<file path="config.mk">
export PLATFORM = asap7
export DESIGN_NAME = pc_unit
export DESIGN_NICKNAME = d
export VERILOG_FILES = /design/src/rtl/pc_unit.sv
export SDC_FILE = /design/constraint.sdc
export NUM_CORES = 1
export LEC_CHECK = 0
export BUFFER_PORTS_ARGS = -buffer_cell BUFx2_ASAP7_75t_R
export CAP_MARGIN = 0
export CORE_ASPECT_RATIO = 1.4
export CORE_MARGIN = 1
export CORE_UTILIZATION = 60
export CORNER = WC
export CTS_BUF_LIST = BUFx2_ASAP7_75t_R BUFx4_ASAP7_75t_R BUFx8_ASAP7_75t_R
export DETAILED_ROUTE_END_ITERATION = 16
export HOLD_SLACK_MARGIN = 6.0
export MAX_ROUTING_LAYER = M5
export PLACE_DENSITY = 0.8
export RECOVER_POWER = 50
export SLEW_MARGIN = 5
export SYNTH_ARGS = -nofsm -noshare
export SYNTH_HDL_FRONTEND = slang
export SYNTH_SLANG_ARGS = --single-unit
</file>
<file path="constraint.sdc">
# times in ps, capacitances in fF
create_clock -name clock -period 1145 [get_ports clock]
set_clock_uncertainty 15 [all_clocks]
set_input_delay 57.25 -clock clock [delete_from_list [all_inputs] [get_ports clock]]
set_output_delay 57.25 -clock clock [all_outputs]
set_load 2 [all_outputs]
</file>
<file path="src/rtl/pc_unit.sv">
// Program-counter unit with hold/step/branch/jump, call/return through a
// circular return-address stack, trap redirection and sticky stack-fault flags.
module pc_unit #(
  parameter int unsigned          WIDTH          = 32,
  parameter logic [WIDTH-1:0]     PC_RESET_VALUE = WIDTH'(32'h80000000),
  parameter logic [WIDTH-1:0]     TRAP_VECTOR    = WIDTH'(32'h80000100),
  parameter int unsigned          RAS_DEPTH      = 8
) (
  input  logic                         clock,
  input  logic                         reset,
  input  logic [2:0]                   PS,
  input  logic [WIDTH-3:0]             in,
  input  logic                         trap,
  input  logic                         flag_clr,
  output logic [WIDTH-1:0]             Q,
  output logic [$clog2(RAS_DEPTH):0]   ras_count,
  output logic                         ras_overflow,
  output logic                         ras_underflow
);

  localparam int unsigned PW = $clog2(RAS_DEPTH);
  localparam int unsigned CW = PW + 1;
  localparam logic [CW-1:0] FULL = CW'(RAS_DEPTH);

  typedef enum logic [2:0] {
    OP_HOLD   = 3'b000,
    OP_STEP   = 3'b001,
    OP_BRANCH = 3'b010,
    OP_JUMP   = 3'b011,
    OP_CALL   = 3'b100,
    OP_RET    = 3'b101,
    OP_RCALL  = 3'b110,
    OP_RSVD   = 3'b111
  } op_e;

  op_e              op;
  logic [WIDTH-1:0] pc_q, pc_d;
  logic [WIDTH-1:0] pc_n, tgt_abs, tgt_rel;
  logic [PW-1:0]    top_q, top_d;
  logic [CW-1:0]    cnt_q, cnt_d;
  logic             ovf_q, ovf_d;
  logic             unf_q, unf_d;
  logic             push_en;
  logic [WIDTH-1:0] ras_mem_q [RAS_DEPTH];

  assign op      = op_e'(PS);
  assign pc_n    = pc_q + WIDTH'(4);
  // {in,2'b00} is both the absolute word address and the sign-extended byte offset
  assign tgt_abs = {in, 2'b00};
  assign tgt_rel = pc_q + tgt_abs;

  always_comb begin
    pc_d    = pc_q;
    top_d   = top_q;
    cnt_d   = cnt_q;
    ovf_d   = ovf_q & ~flag_clr;
    unf_d   = unf_q & ~flag_clr;
    push_en = 1'b0;
    if (trap) begin
      pc_d  = TRAP_VECTOR;
      ovf_d = ovf_q;
      unf_d = unf_q;
    end else begin
      case (op)
        OP_STEP:   pc_d = pc_n;
        OP_BRANCH: pc_d = tgt_rel;
        OP_JUMP:   pc_d = tgt_abs;
        OP_CALL: begin
          push_en = 1'b1;
          pc_d    = tgt_abs;
        end
        OP_RCALL: begin
          push_en = 1'b1;
          pc_d    = tgt_rel;
        end
        OP_RET: begin
          if (cnt_q != '0) begin
            pc_d  = ras_mem_q[top_q];
            top_d = top_q - PW'(1);
            cnt_d = cnt_q - CW'(1);
          end else begin
            pc_d  = pc_n;
            unf_d = 1'b1;
          end
        end
        default: ;
      endcase
      // When full, top+1 is the oldest slot, so overwrite and advance alike
      if (push_en) begin
        top_d = top_q + PW'(1);
        if (cnt_q == FULL) ovf_d = 1'b1;
        else               cnt_d = cnt_q + CW'(1);
      end
    end
  end

  always_ff @(posedge clock or posedge reset) begin
    if (reset) begin
      pc_q  <= PC_RESET_VALUE;
      top_q <= '0;
      cnt_q <= '0;
      ovf_q <= 1'b0;
      unf_q <= 1'b0;
    end else begin
      pc_q  <= pc_d;
      top_q <= top_d;
      cnt_q <= cnt_d;
      ovf_q <= ovf_d;
      unf_q <= unf_d;
    end
  end

  always_ff @(posedge clock) begin
    if (!reset && push_en) ras_mem_q[top_d] <= pc_n;
  end

  assign Q             = pc_q;
  assign ras_count     = cnt_q;
  assign ras_overflow  = ovf_q;
  assign ras_underflow = unf_q;

endmodule

</file>
==> metrics.txt <==
sequential fraction of design power=between 30% and 40%; final worst-path cycle share=~79%; via count of the first global-routing pass=15400; number of clock sinks seen by CTS=between 200 and 300; overall overflow remaining after global route=0; ANT nets after route=0; critical-path maximum fanout=96; Placer Congestion=around 0.63; peak supply drop=1.66 mV; row cnt=between 80 and 90; required time reported for the critical path endpoint=between 1000 and 1500 ps; starting density of the core=60.6%; CP Data Arrival Time=999 ps; post-synth top area cell=DFFHQNx1; die area=494 µm²; remaining max-slew budget at the tightest pin=-84.7%; critical-path cell with the highest stage delay=BUFx2; nets@finish=2047; critical path launch point type=register; worst hold path type=in2reg; Hold Vio Cnt, Final=0; measured slew at the worst slew-check pin=591 ps; Max Cap Viol=0; root cell of the clock tree=BUFx8; Logic pwr share=a little under half; endpoint type of the worst setup path=register; kind of cell with the highest combined delay on the critical path=buffers and inverters; number of setup violations in the final report=0; ranking of synthesized cells by area=DFFHQNx1, NAND2x1, AO21x1; Routed wire per std cell=2.42 µm; clock-pin slew of the registers on the worst-case setup and hold paths=24 ps; fraction of synthesized cell area taken by the top area cell type=a little under a third; buffers added on ports=74; Max Slew Vio Count=around 190; critical path class=reg2reg; Antenna Cells=0; post-synthesis to final-layout area growth=5.37%; clock insertion delay at the later pin of the skew report=117 ps; DP Wirelength=3640 µm; Cell Int Power=0.873 mW; setup slack on the worst flop-to-flop path=around 240 ps; share of flip-flops with an asynchronous set or reset after synthesis=13.8%; H-tree depth=2; leak pwr=2840 nW; ordered cell list for the critical path=BUFx5 -> BUFx2 -> NAND2x1 -> OA211x2 -> OA21x2 -> AO21x1 -> AO221x1 -> AO21x1 -> OA21x2 -> OA22x2; Cell Pwr Density=5130 mW/mm²; Seq cells post-synth=between 200 and 300; layout filler cell count=2082; floorplan core area=404 µm²; synth warn=1; vias per cell=8.00; violated checks=slew limit; Min Clock Period, post-route=909 ps; post-synthesis sequential area ratio=a little under two fifths; maximum cell stage delay along the critical path=roughly 290 ps; TNS Setup=0 ps; pin count of the biggest net entering global routing=between 90 and 100; unrepaired setup endpoints after global routing=false; number of detailed-route iterations in the first pass=5; most frequent cells after synthesis=DFFHQNx1, NAND2x1, AO21x1; number of design-rule violations left by the first detailed-router iteration=464; # placed instances=2139; result of the run=finished, violations left; global-route wire length before repair=8170 µm; fraction of power consumed by the clock network=14.0%; horizontal extent of the die=19.1 µm; Mapped Avg Cell Area=0.125 µm²; cell area after technology mapping=~240 µm²; detailed-route DRC error count=0; CTS tree=done; Psw=0.448 mW; ports placed on the boundary=75; wire length reported by the detailed router=5340 µm; number of buffers between clock root and the deepest sink=3; die span in y=25.9 µm; number of buffer and inverter stages on the critical path=2; Total Power=1.32 mW; switching share of power=33.8%; ratio of cells with drive above 1 in the final layout=32.8%; post-cts resize count=0; top_reg_cell synth=DFFHQNx1; count of non-filler cells in the finished layout=2209; total routing resource utilization after global routing=16.7%; number of distinct standard cells referenced by the synthesized netlist=36; via count of the routed design=17700; Mapped Cells=1965; maximum frequency from static timing analysis=1.10 GHz; most common cell in the netlist=DFFHQNx1; number of buffers added by the clock tree synthesis step=35
## state kept, by name (all words and copies together) (netlist names)
register,count
ras_mem_q,256
ras_overflow,1
Q,32
ras_count,4
top_q,3
ras_underflow,1
## layout by cell type, fill, tap and decap left out, drive strengths merged, types with 13 or more instances in the layout
master and count:
XNOR2 56, NAND2 245, NOR2 117, OR2 30, DFFHQN 256, XOR2 19
AO221 19, OR3 87, INV 189, OAI21 13, AND3 23, AO32 34
BUF 158, AO22 33, OA21 138, DFFASRHQN 41, OA211 143, TIEHI 41
AND2 98, AO21 224
## cells by family (layout without fill, tap and decap cells)
family          count (synthesis)  after routing  synth area share (%)
other cells                     1             41                0.0179
fa+ha+maj                      13             13                 0.727
buf+inv                       319            347                  7.32
simple gates                  630            630                  22.9
flops                         297            297                  36.8
xor+xnor                       75             75                  4.91
compound gates                630            630                  27.3
## layer usage
metal	wire length [µm]	track usage, %
M7	0	-
M2	1940	30.7
M4	601	2.01
M6	0	-
M5	133	2.62
M3	2670	26.7
## worst reg2reg max path: cells and delay by family, from the launching register on
family / cells / stage delay [ps]
buffers and inverters: 2 / 399
AOI/OAI and AO/OA: 7 / 324
DFF: 1 / 93
and+or+nand+nor: 1 / 67
## area by class of cell
cell class | count | area (µm²) | area share, %
Clock buffer | 55 | 7.99 | 3.10
Clock inverter | 6 | 0.408 | 0.158
Inverter | 183 | 8.02 | 3.11
Multi-Input combinational cell | 1348 | 137 | 53.0
Sequential cell | 297 | 90.2 | 35.0
Tap cell | 176 | 5.13 | 1.99
Tie cell | 41 | 1.79 | 0.695
Timing Repair Buffer | 103 | 7.76 | 3.01
## final timing paths
check                                       from               end  cells after the start
worst max-delay path                    top_q[0]             Q[31]                     10
worst min-delay path                    flag_clr     ras_underflow                      5
worst max register to register          top_q[0]             Q[31]                     10
worst min register to register  ras_mem_q[2][18]  ras_mem_q[2][18]                      2
max in group asynchronous                  reset             Q[31]                      5
min in group asynchronous                  reset          top_q[1]                      4
## through the flow
step,worst slack (ps),hold WS (ps),area (µm²),utilization [%]
3_5_place_dp,288,81.1,249,61.6
5_1_grt,208,8.28,258,63.8
2_1_floorplan,393,61.1,247,-
4_1_cts,291,10.5,258,63.9
3_3_place_gp,304,80.9,249,61.6
6_report,236,13.7,258,63.8
## power by group through the flow
stage,Clock (mW),Sequential (mW),Combinational (mW)
3_3_place_gp,0,0.519,0.609
3_5_place_dp,0,0.520,0.614
6_report,0.185,0.512,0.626
5_1_grt,0.194,0.519,0.653
2_1_floorplan,0,0.506,0.556
4_1_cts,0.186,0.512,0.618
## what timing repair did
action | CTS | global route
hold endpoints to repair | 27 | 0
setup buffers | 0 | 0
hold buffers | 9 | 0
Power figures use the tool's default switching activity.
